<file path="src/rtl/dct_seq_ctrl.sv">
// dct_seq_ctrl: sequencer for the 8-point 1D-DCT datapath; clears the datapath, loads I0..I7 over a valid/ready handshake, strobes butterfly, scale and sign steps, then presents coefficients 0..7 over an output handshake
module dct_seq_ctrl #(
  parameter int DW = 8,
  parameter int NPT = 8,
  parameter int BFLY_CYCLES = 6,
  localparam int IW = $clog2(NPT),
  localparam int CW = $clog2(BFLY_CYCLES + 1)
) (
  input  logic          clk,
  input  logic          clr,
  input  logic          start,
  input  logic          in_valid,
  input  logic [DW-1:0] in_data,
  output logic          in_ready,
  output logic          ld_en,
  output logic [IW-1:0] ld_idx,
  output logic [DW-1:0] ld_data,
  output logic          dp_clr,
  output logic          calc_en,
  output logic          scale_en,
  output logic          sign_en,
  output logic          out_valid,
  input  logic          out_ready,
  output logic [IW-1:0] out_idx,
  output logic          out_last,
  output logic          busy,
  output logic          done
);
  typedef enum logic [2:0] {IDLE, CLR, LOAD, CALC, SCALE, SIGN, OUT} state_t;
  localparam logic [IW-1:0] LAST = IW'(NPT - 1);
  localparam logic [CW-1:0] CLAST = CW'(BFLY_CYCLES - 1);
  state_t state, state_n;
  logic [IW-1:0] ld_cnt, out_idx_n;
  logic [CW-1:0] cc;
  logic out_hs, dp_clr_n, calc_en_n, scale_en_n, sign_en_n, out_valid_n, busy_n, done_n;
  assign in_ready = state == LOAD;
  assign ld_en = in_valid & in_ready;
  assign ld_idx = ld_cnt;
  assign ld_data = in_data;
  assign out_hs = out_valid & out_ready;
  assign out_last = out_valid && out_idx == LAST;
  always_comb begin
    state_n = state;
    case (state)
      IDLE:    state_n = start ? CLR : IDLE;
      CLR:     state_n = LOAD;
      LOAD:    state_n = (ld_en && ld_cnt == LAST) ? CALC : LOAD;
      CALC:    state_n = (cc == CLAST) ? SCALE : CALC;
      SCALE:   state_n = SIGN;
      SIGN:    state_n = OUT;
      OUT:     state_n = (out_hs && out_idx == LAST) ? IDLE : OUT;
      default: state_n = IDLE;
    endcase
  end
  // Outputs are registered, so they are decoded from the upcoming state.
  always_comb begin
    dp_clr_n = state_n == CLR;
    calc_en_n = state_n == CALC;
    scale_en_n = state_n == SCALE;
    sign_en_n = state_n == SIGN;
    out_valid_n = state_n == OUT;
    busy_n = state_n != IDLE;
    done_n = state == OUT && state_n == IDLE;
    out_idx_n = state_n != OUT ? '0 : out_hs ? out_idx + 1'b1 : out_idx;
  end
  always_ff @(posedge clk) begin
    if (clr) begin
      state <= IDLE;
      ld_cnt <= '0;
      cc <= '0;
      out_idx <= '0;
      dp_clr <= 1'b0;
      calc_en <= 1'b0;
      scale_en <= 1'b0;
      sign_en <= 1'b0;
      out_valid <= 1'b0;
      busy <= 1'b0;
      done <= 1'b0;
    end else begin
      state <= state_n;
      ld_cnt <= state_n != LOAD ? '0 : ld_en ? ld_cnt + 1'b1 : ld_cnt;
      cc <= state == CALC ? cc + 1'b1 : '0;
      out_idx <= out_idx_n;
      dp_clr <= dp_clr_n;
      calc_en <= calc_en_n;
      scale_en <= scale_en_n;
      sign_en <= sign_en_n;
      out_valid <= out_valid_n;
      busy <= busy_n;
      done <= done_n;
    end
  end
endmodule

</file>
<file path="config.mk">
export PLATFORM = asap7
export DESIGN_NAME = dct_seq_ctrl
export DESIGN_NICKNAME = d
export VERILOG_FILES = /design/src/rtl/dct_seq_ctrl.sv
export SDC_FILE = /design/constraint.sdc
export NUM_CORES = 1
export LEC_CHECK = 0
export BUFFER_PORTS_ARGS = -buffer_cell BUFx2_ASAP7_75t_R
export CELL_PAD_IN_SITES_DETAIL_PLACEMENT = 0
export CELL_PAD_IN_SITES_GLOBAL_PLACEMENT = 1
export CORE_ASPECT_RATIO = 2
export CORE_MARGIN = 0.5
export CORE_UTILIZATION = 37
export CORNER = TC
export DETAILED_ROUTE_END_ITERATION = 10
export GPL_TIMING_DRIVEN = 0
export PLACE_DENSITY_LB_ADDON = 0.1
export SETUP_SLACK_MARGIN = 2.0
export SYNTH_ARGS = -nofsm -noshare
export SYNTH_HDL_FRONTEND = slang
export SYNTH_SLANG_ARGS = --single-unit
</file>
<file path="constraint.sdc">
# times in ps, capacitances in fF
create_clock -name clk -period 265 [get_ports clk]
set_input_delay 13.25 -clock clk [delete_from_list [all_inputs] [get_ports clk]]
set_output_delay 13.25 -clock clk [all_outputs]
set_load 3 [all_outputs]
</file>
==> results of run 1 <==
-- logic make-up (layout without fill, tap and decap cells) --
kind of cell	after synthesis	in the layout	share of synthesized area, %
simple gates	41	41	28.2
buf+inv	34	70	14.0
compound gates	14	14	11.5
flops	19	19	40.5
xor+xnor	5	5	5.86
-- layout make-up --
type	count	share of cell area (%)
multi-input combinational	60	34.2
timing repair buffer	32	12.8
sequential	19	30.4
tap	62	9.90
buffer	12	5.19
clock buffer	4	2.32
inverter	22	5.27
-- final timing paths --
check	from	to	slack [ps]
hold reg to reg	out_idx[2]	out_idx[2]	70
setup reg to reg	out_idx[1]	ld_idx[1]	31
hold / removal	start	dp_clr	4
setup / recovery	state[0]	ld_en	27
-- critical path, cell delays in order, from the launching register on --
cell,delay [ps]
DFFHQNx1,71
BUFx2,39
AND4x1,40
BUFx2,27
-- through the flow --
step / area [um^2] / utilization, % / setup WS (ps) / cells / hold WS, ps
floorplan: 13.7 / - / 39.1 / 113 / 7.96
global placement: 17.5 / 49.8 / 30.0 / 203 / 33.4
detailed placement: 17.5 / 49.8 / 30.4 / 203 / 33.4
CTS: 18.3 / 51.8 / 27.2 / 211 / 3.53
global route: 18.3 / 51.8 / 18.9 / 211 / 2.26
finish: 18.3 / 51.8 / 27.2 / 211 / 4.46
-- where the power goes --
group          internal, W  switching, W
Clock            0.0000275     0.0000268
Combinational    0.0000453     0.0000476
Sequential       0.0000976    0.00000429
-- registers in the layout (all words and copies together) (netlist names) --
signal     flops
busy           1
calc_en        1
cc             3
done           1
dp_clr         1
ld_idx         3
out_idx        3
out_valid      1
scale_en       1
sign_en        1
state          3
-- layer usage --
layer	part of all wire, %	wire length, um
M3	57	137
M6	0	0
M7	0	0
M2	29	71
M5	8.7	21
M4	4.6	11
-- layout by cell type, fill, tap and decap left out, drive strengths merged --
cell / n
DFFHQN: 19
OAI21: 4
AO21: 2
AND3: 7
NOR2: 3
AO222: 1
XNOR2: 4
OR3: 8
BUF: 48
OR2: 2
INV: 22
AOI21: 1
OR5: 1
AND4: 7
XOR2: 1
OA21: 4
OR4: 2
AND5: 2
AND2: 7
NAND2: 2
OA211: 2
==> results, run 1 <==
- The CTS tree is done.
- Counting cells, the worst reg-to-reg path comes to 4.
- After synthesis, the most frequently instantiated cells are INVx1 (22), DFFHQNx1 (19), BUFx2 (11), OR3x1 (8).
- Summed over all layers, the global routing overflow is 0.
- The HPWL after detailed placement is 203 um.
- The average wire per cell in the routed design is 1.14 um.
- Dividing total power by cell area gives a power density of 13,600 nW/um^2.
- Clock-pin slew was measured on the worst setup and hold paths at 35 ps.
- The flow ran to the end, and the final reports show no timing, DRC or antenna violations.
- The number of maximum-capacitance constraint violations is 0.
- The final hold violation count is 0.
- The core region is 35.3 um^2.
- The clock net in this run drives a total of 19 sinks.
- The classification of the worst setup path is reg -> out.
- The clock latency on the worst-skew pair is 47 ps.
- The multi-input combinational cells in the finished layout cover a total of 6.24 um^2.
- In this run the static leakage power is around 16 nW.
- Routability-driven placement finished with a final weighted congestion of between 0.5 and 0.6.
- The starting density of the core is 38.8%.
- Setup violations remaining at the end of the flow were counted as 0.
- For this run, asynchronously set or reset flops after synthesis account for 0%.
- The number of cells on the worst hold path is 3.
- The number of search-and-repair iterations in the first detailed-routing pass is 2.
- At the worst endpoint, the required time is 252 ps.
- The path class of the lowest-slack min-delay path is in -> reg.
- The portion of the clock cycle consumed by the worst path in the final layout is 89.7%.
- The number of vias per cell is 4.89.
- The clock period minus worst slack is 238 ps.
- Of all cell types, the one taking the most synthesized area is DFFHQNx1.
- The die area is just over 50 um^2.
- The netlist area before placement is around 14 um^2.
- The post-synthesis cell count is 113.
- The count of nets left with antenna violations after detail routing is 0.
- The synthesized design contains 19 register bits.
- The area added between synthesis and finish is 33.3%.
- The worst pin sits at a relative slew slack of 83.8%.
- The routing usage on M4 is between 1.5 and 2%.
- From bottom edge to top edge, the die measures 9.60 um.
- STA classifies the critical path startpoint as a flop.
- Across every metal layer, demand over resource in global routing totals 6.22%.
- The kind of end point of the critical path is a primary output.
- IR analysis of the VDD net gives a maximum drop of 0.00307 V.
- For this run, global-route usage on M3 was measured as 14.8%.
- The final layout contains about 160 nets.
- Entering global routing, the biggest net connects 12 pins.
- Fill cells in the final layout number 216.
- The total power is around 0.00025 W.
- Setup repair after global routing left no endpoint under its margin.
- The first global-routing pass estimated 393 um of wire.
- Detailed routing inserted a total of approximately 1,000 vias.
- The fmax is 4210 MHz.
- The die extent in x is 5.30 um.
- Synthesis produced a netlist with a net count of 126.
- Summed over its instances, the top area cell type makes up 40.5% of the synthesized netlist area.
- The ratio of cells with drive above 1 in the final layout is 49.0%.
- The final worst clock skew is 4.35 ps.
- The routing usage on M2 is 8.96%.
- After synthesis, the netlist uses 24 different library cells.
- The fraction of the yosys area taken by sequential cells is 40.5%.
- Summing all flip-flop and latch instances after layout gives 5.54 um^2.
- The quantity of hold-fixing buffers added after cts is 4.
- In this run the count of I/O pins placed on the die edge is 37.
- The number of DRC markers in iteration 0 is 2.
- In this run the core area contains 31 standard-cell rows.
- The number of max-slew violations in the final report is 0.
- The largest driver fanout on the critical path is 10.
- The most used routing layer in global routing is M3.
- For this run, design rule violations remaining after detail routing come to 0.
- The total clock buffers created by CTS is 3.
- The average cell area after synthesis is 0.121 um^2.
- The total of buffers placed on input and output ports is 28.
- At the pin with the least slew margin, the transition time is 52.0 ps.
- Data on the critical path arrives at its endpoint at 225 ps.
- The via count of the first global-routing pass was 1,049.
- Once the clock tree was built, the resizer swapped 0 gates to a different size.
- The number of antenna diodes in the final layout is 0.
- Post-CTS timing repair inserted 0 buffers for setup.
- The longest clock path from root to sink contains 2 buffers.
- The total wire length after detailed routing is 241 um.
- For this run, the leading register cell type out of synthesis is DFFHQNx1.
- For this run, the number of Yosys warnings is 1.
- The total number of H-tree levels is 1.
- Yosys attributes the largest share of cell area to DFFHQNx1 (40%), INVx1 (7.0%), BUFx2 (5.9%), OR3x1 (5.1%), XNOR2x2 (4.7%).
- The root buffer cell chosen for the clock tree is BUFx2.
- Yosys instantiated no cell more often than INVx1.
- The total negative slack is 0 ps.
No activity file was read; power rests on OpenSTA's default activity.
==> run 2: changes to the inputs <==
--- a/config.mk
+++ b/config.mk
@@ -8,14 +8,15 @@
 export BUFFER_PORTS_ARGS = -buffer_cell BUFx2_ASAP7_75t_R
 export CELL_PAD_IN_SITES_DETAIL_PLACEMENT = 0
 export CELL_PAD_IN_SITES_GLOBAL_PLACEMENT = 1
-export CORE_ASPECT_RATIO = 2
+export CORE_ASPECT_RATIO = 0.7
 export CORE_MARGIN = 0.5
 export CORE_UTILIZATION = 37
 export CORNER = TC
 export DETAILED_ROUTE_END_ITERATION = 10
 export GPL_TIMING_DRIVEN = 0
-export PLACE_DENSITY_LB_ADDON = 0.1
+export PLACE_DENSITY = 0.81
 export SETUP_SLACK_MARGIN = 2.0
+export SKIP_CTS_REPAIR_TIMING = 1
 export SYNTH_ARGS = -nofsm -noshare
 export SYNTH_HDL_FRONTEND = slang
 export SYNTH_SLANG_ARGS = --single-unit
==> results, run 2 (synthesis results as in run 1) <==
- The run finished with clean final reports.
- The total number of H-tree levels was 1 (unchanged).
- In this run the clock root is driven by a BUFx2.
- The standard cell area after detailed placement is 16.8 um^2 (-4.3%).
- The antenna diode count is 0 (unchanged).
- The setup-violating endpoint count in the final report came to 0 (unchanged).
- The leakage power of the design is 15.8 nW (-1.5%).
- The routed length on M4 is 19 um (+73%).
- The via count of the routed design is 1,052 (+2.0%).
- The post-route M2 wirelength is 98 um (+38%).
- The ratio of cells with drive above 1 in the final layout is 49.0% (unchanged).
- The CTS sink count is 19 (unchanged).
- The area added between synthesis and finish is 26.8%.
- The total of buffers placed on input and output ports is 28 (unchanged).
- The internal power consumption is 0.000158 W (-7.0%).
- The count of nets left with antenna violations after detail routing came to 0 (unchanged).
- The M3 wire length was 104 um (-24%).
- The number of top-level pins was 37 (unchanged).
- The number of standard-cell rows in the floorplan is 18 (-42%).
- The classification of the worst setup path is reg -> out.
- The number of search-and-repair iterations in the first detailed-routing pass is 3 (+1).
- The headroom to the max-slew limit is 84.0% (+0.24 points).
- The die height was 6.09 um (-37%).
- The transition time at the pin with the least slew margin came to 51.2 ps (-0.764 ps).
- The deepest clock path buffer count came to 2 (unchanged).
- The fmax is 4210 MHz (about the same).
- The required time at the worst-slack endpoint is 252 ps (about the same).
- The clock-pin slew of the registers on the worst-case setup and hold paths is 31 ps (-4 ps).
- The cell type of the slowest stage on the worst timing path is DFFHQNx1.
- The CTS tree is done.
- The final worst clock skew is 3.39 ps (-0.963 ps).
- The library cell used most frequently in the layout, excluding fill and tap cells, is BUFx2.
- The share of total power consumed by net switching came to 32.8% (+1.2 points).
- The placed wire-length estimate is 187 um (-7.8%).
- The clock period minus worst slack is 238 ps (-0.215 ps).
- The critical path goes through BUFx2, AND4x1, BUFx2.
- The die extent in x is 8.27 um (+56%).
- The residual overflow from global routing came to 0 (unchanged).
- The total clock buffers created by CTS is 3 (unchanged).
- The number of maximum-capacitance constraint violations was 0 (unchanged).
- The routability-driven placement congestion ratio is 0.476 (-7.3%).
- The average wire per cell in the routed design is 1.26 um (+11%).
- The total negative slack was 0 ps (unchanged).
- The largest driver fanout on the critical path came to 10 (unchanged).
- The total wire length after detailed routing is 234 um (-2.9%).
- The total core area is 34.9 um^2 (-0.99%).
- The global-route wire length before repair is 372 um (-5.3%).
- The utilization after layout came to 49.7% (-2.0 points).
- The DRC violation count after routing was 0 (unchanged).
- The portion of the clock cycle consumed by the worst path in the final layout came to 89.7% (about the same).
- The data arrival at the endpoint of the critical path is 224 ps (about the same).
- By instance count, the cell type seen most on the critical path is BUFx2.
- The combinational cell fraction of total power is 39.6% (+2.3 points).
- The share of total power in sequential cells is 43.3% (+2.4 points).
- The die area is 50.4 um^2 (-1.1%).
- The power share of the clock group is 17.1% (-4.7 points).
- The clock latency on the worst-skew pair is 45 ps (-2 ps).
- STA classifies the critical path startpoint as a flop.
- The number of filler cells placed in the layout is 210 (-2.8%).
- The pin count of the biggest net entering global routing is 11 (-1).
- The power per cell area is 13,600 nW/um^2 (-0.51%).
- The final hold violation count came to 0 (unchanged).
- In the layout the commonest cells are BUFx2 (47), INVx1 (22), DFFHQNx1 (19), OR3x1 (8).
- The area of all placed cells without fillers is 17.4 um^2 (-4.9%).
- The number of max-slew violations in the final report is 0 (unchanged).
- The kind of end point of the critical path is a primary output.
- The via count of the first global-routing pass is 932 (-11%).
- Setup repair after global routing left no endpoint under its margin.
- The number of nets in the layout is 163 (unchanged).
- The path class of the lowest-slack min-delay path is in -> reg.
- The starting density of the core is 39.2% (+0.39 points).
- The critical path's largest stage delay is 71 ps (about the same).
- The number of vias per cell is 5.69 (+16%).
- The total routing resource utilization after global routing is 6.03% (-0.19 points).
- The number of DRC markers in iteration 0 is 29 (+27).
- The maximum resistive drop on vdd came to 0.00311 V (+1.3%).
- The net switching power is 0.0000773 W (-1.7%).
==> run 2: cell count changes in the layout (fill, tap and decap cells not counted) <==
cell / before / now
BUFx10: 1 / 0
BUFx2: 46 / 47
==> run 2: worst paths after layout <==
path,slack (ps),to,cells after the start,start
min reg2reg,70,cc[2],2,cc[2]
min,7,scale_en,4,clr
max,27,ld_en,3,state[0]
max reg2reg,29,ld_idx[2],5,out_idx[1]
==> run 2: layout make-up <==
| type | instances | area (um^2) | share of cell area (%) |
|---|---|---|---|
| Timing Repair Buffer | 32 | 2.33 | 13.4 |
| Clock buffer | 4 | 0.292 | 1.68 |
| Tap cell | 36 | 1.05 | 6.05 |
| Multi-Input combinational cell | 60 | 6.24 | 35.9 |
| Inverter | 22 | 0.962 | 5.54 |
| Sequential cell | 19 | 5.54 | 31.9 |
| Buffer | 12 | 0.948 | 5.46 |
==> run 2: per-stage QoR <==
step	total power (W)	cells	hold slack, ps	worst slack, ps
2_1_floorplan	0.000180	113	7.96	39.1
3_3_place_gp	0.000197	177	34.5	31.1
3_5_place_dp	0.000198	177	35.2	31.0
4_1_cts	0.000236	181	-20.2	29.7
5_1_grt	0.000244	185	7.23	20.9
6_report	0.000236	185	7.24	27.4
==> run 2: power by group through the flow <==
stage	logic (W)	registers, W	clock network, W
after global routing	0.0000972	0.000102	0.0000440
final	0.0000935	0.000102	0.0000403
after floorplan	0.0000745	0.000105	0
after detailed placement	0.0000922	0.000106	0
after global placement	0.0000916	0.000106	0
after CTS	0.0000924	0.000102	0.0000414
==> run 2: per-layer routing <==
| layer | up-vias | share of wire [%] | global-route usage, % |
|---|---|---|---|
| M1 | 437 | - | - |
| M6 | 0 | 0 | 0 |
| M2 | 541 | 42 | 13.1 |
| M4 | 24 | 8.1 | 3.32 |
| M5 | 0 | 5.1 | 2.42 |
| M3 | 50 | 44 | 10.9 |
| M7 | - | 0 | 0 |
==> run 2: critical path, delay by kind of cell, from the launching register on <==
kind	cells	cell delay (ps)
AND/OR/NAND/NOR	1	40
buffers and inverters	2	67
flip-flops	1	71
==> run 3: changes to the inputs <==
--- a/config.mk
+++ b/config.mk
@@ -6,15 +6,13 @@
 export NUM_CORES = 1
 export LEC_CHECK = 0
 export BUFFER_PORTS_ARGS = -buffer_cell BUFx2_ASAP7_75t_R
-export CELL_PAD_IN_SITES_DETAIL_PLACEMENT = 0
-export CELL_PAD_IN_SITES_GLOBAL_PLACEMENT = 1
 export CORE_ASPECT_RATIO = 0.7
 export CORE_MARGIN = 0.5
-export CORE_UTILIZATION = 37
+export CORE_UTILIZATION = 49
 export CORNER = TC
 export DETAILED_ROUTE_END_ITERATION = 10
 export GPL_TIMING_DRIVEN = 0
-export PLACE_DENSITY = 0.81
+export PLACE_DENSITY = 0.8
 export SETUP_SLACK_MARGIN = 2.0
 export SKIP_CTS_REPAIR_TIMING = 1
 export SYNTH_ARGS = -nofsm -noshare
==> results, run 3 (synthesis results as in run 1) <==
- The clock latency on the worst-skew pair is 46 ps (about the same).
- The final hold violation count is 0 (unchanged).
- The antenna diode count was 0 (unchanged).
- The flow ran to the end, and the final reports show no timing, DRC or antenna violations.
- The power per cell area is 14,300 nW/um^2 (+5.3%).
- The residual overflow from global routing came to 0 (unchanged).
- The number of max-slew violations in the final report is 0 (unchanged).
- The total core area is 27.1 um^2 (-22%).
- The post-route M2 wirelength is 94 um (-4.1%).
- The total number of H-tree levels was 1 (unchanged).
- The largest driver fanout on the critical path was 5 (-5).
- The final worst clock skew is 3.83 ps (+0.437 ps).
- The clock-pin slew of the registers on the worst-case setup and hold paths is 33 ps (+3 ps).
- The origin of the worst min-delay path is clr.
- CTS placed an instance of BUFx2 at the clock tree root.
- The leakage power of the design is 16.1 nW (+1.5%).
- The worst setup path is launched from a flop.
- The routability-driven placement congestion ratio came to 0.546 (+15%).
- The classification of the worst setup path is reg -> reg.
- The number of standard-cell rows in the floorplan is 16 (-2).
- In the layout the commonest cells are BUFx2 (46), INVx1 (22), DFFHQNx1 (19), OR3x1 (8).
- The transition time at the pin with the least slew margin is 50.6 ps (-0.649 ps).
- The global-route wire length before repair is 359 um (-3.5%).
- The number of nets in the layout was 163 (unchanged).
- The highest routing layer actually used is M5.
- The headroom to the max-slew limit is 84.2% (+0.20 points).
- The register area is 5.54 um^2 (unchanged).
- Grouping stages by cell kind, the critical path spends the most delay in simple AND/OR/NAND/NOR gates.
- The total stage count of the critical path is 5 (+2).
- The final cell count without fillers is 181 (-2.2%).
- The deepest clock path buffer count is 2 (unchanged).
- The via count of the routed design is 1,013 (-3.7%).
- The endpoint identified for the worst register-to-register timing path is ld_idx[2].
- The ratio of cells with drive above 1 in the final layout came to 49.0% (unchanged).
- The number of top-level pins came to 37 (unchanged).
- The utilization after layout is 64.2% (+14 points).
- The most common cell after layout, fill and taps aside is BUFx2.
- The M3 wire length is 94 um (-9.6%).
- The path class of the lowest-slack min-delay path is in -> reg.
- The total wire length after detailed routing came to 222 um (-5.1%).
- The number of maximum-capacitance constraint violations was 0 (unchanged).
- The cell total after placement is 173 (-2.3%).
- The clock period minus worst slack came to 238 ps (+0.0774 ps).
- The final worst hold slack is 6.00 ps (-1.25 ps).
- In this run the critical register-to-register path is launched from out_idx[2].
- The cell type of the slowest stage on the worst timing path is DFFHQNx1.
- The die extent in x is 7.32 um (-12%).
- The die height is 5.42 um (-11%).
- The maximum resistive drop on vdd is 0.00333 V (+6.9%).
- The required time at the worst-slack endpoint is 311 ps (+59 ps).
- The register-to-register setup slack is 27 ps (-2 ps).
- The number of search-and-repair iterations in the first detailed-routing pass is 3 (unchanged).
- The total of buffers placed on input and output ports came to 28 (unchanged).
- The sink of the worst hold path is scale_en.
- The number of filler cells placed in the layout is 147 (-30%).
- The worst setup path is captured at a flop.
- The total routing resource utilization after global routing is 7.42% (+1.4 points).
- The depth of the worst register-to-register path is 5 (unchanged).
- The total clock buffers created by CTS is 3 (unchanged).
- The fmax is 4210 MHz (about the same).
- The placed wire-length estimate is 178 um (-4.9%).
- The area taken by multi-input logic gates is 6.24 um^2 (unchanged).
- The number of cells on the worst hold path is 4 (unchanged).
- The CTS sink count is 19 (unchanged).
- The routed length on M4 is 25 um (+32%).
- The DRC violation count after routing is 0 (unchanged).
- The worst path buffer plus inverter count is 1 (-1).
- The data arrival at the endpoint of the critical path was 283 ps (+59 ps).
- Setup repair after global routing left no endpoint under its margin.
- TritonCTS built the clock tree.
- The portion of the clock cycle consumed by the worst path in the final layout is 89.7% (about the same).
- The count of nets left with antenna violations after detail routing came to 0 (unchanged).
- The starting density of the core was 50.6% (+11 points).
- The total negative slack is 0 ps (unchanged).
- The number of vias per cell is 5.60 (-1.6%).
- The die area is 39.7 um^2 (-21%).
- The critical path's largest stage delay came to 68 ps (-3 ps).
- The via count of the first global-routing pass is 943 (+1.2%).
- The setup-violating endpoint count in the final report is 0 (unchanged).
- The average wire per cell in the routed design came to 1.23 um (-3.0%).
- The area added between synthesis and finish is 26.9% (about the same).
- The number of DRC markers in iteration 0 was 47 (+62%).
- The pin count of the biggest net entering global routing was 12 (+1).
- The signal on the critical path passes through OR3x1, OR4x1, AO222x2, BUFx6f, AND4x2.
run 3: layout make-up:
class | count | area share [%]
clock buffers | 4 | 2.43
plain buffers | 12 | 5.45
multi-input cells | 60 | 35.9
flip-flops and latches | 19 | 31.9
well taps | 32 | 5.37
inverters | 22 | 5.54
repair buffers | 32 | 13.4
run 3: how the worst max path moves through the flow:
stage,start,endpoint,slack [ps]
3_3_place_gp,out_idx[2],ld_idx[1],32
2_1_floorplan,state[0],ld_idx[0],39
5_1_grt,state[0],ld_en,22
3_5_place_dp,out_idx[2],ld_idx[2],31
4_1_cts,out_idx[2],ld_idx[2],29
6_report,out_idx[2],ld_idx[2],27
run 3: through the flow:
stage,worst slack [ps],area (um^2),total power (W)
final,27.3,17.4,0.000248
after CTS,28.7,17.1,0.000248
after detailed placement,31.0,16.7,0.000197
after global placement,32.2,16.7,0.000197
after global routing,22.1,17.4,0.000255
after floorplan,39.1,13.7,0.000180
run 3: power by group:
group	internal (W)	total [W]	switching, W	leakage (nW)
registers	0.0000976	0.000102	0.00000427	4.19
logic	0.0000453	0.0000927	0.0000474	11.4
clock network	0.0000275	0.0000538	0.0000264	0.512
run 3: per-layer routing:
metal,up-vias,GRT usage (%)
M7,-,0
M6,0,0
M5,0,1.56
M4,13,4.19
M3,68,13.7
M2,495,17.0
M1,437,-
run 3: tightest hold or removal path: stages:
cell	delay (ps)
BUFx2	13
BUFx2	21
OR3x1	17
INVx1	7
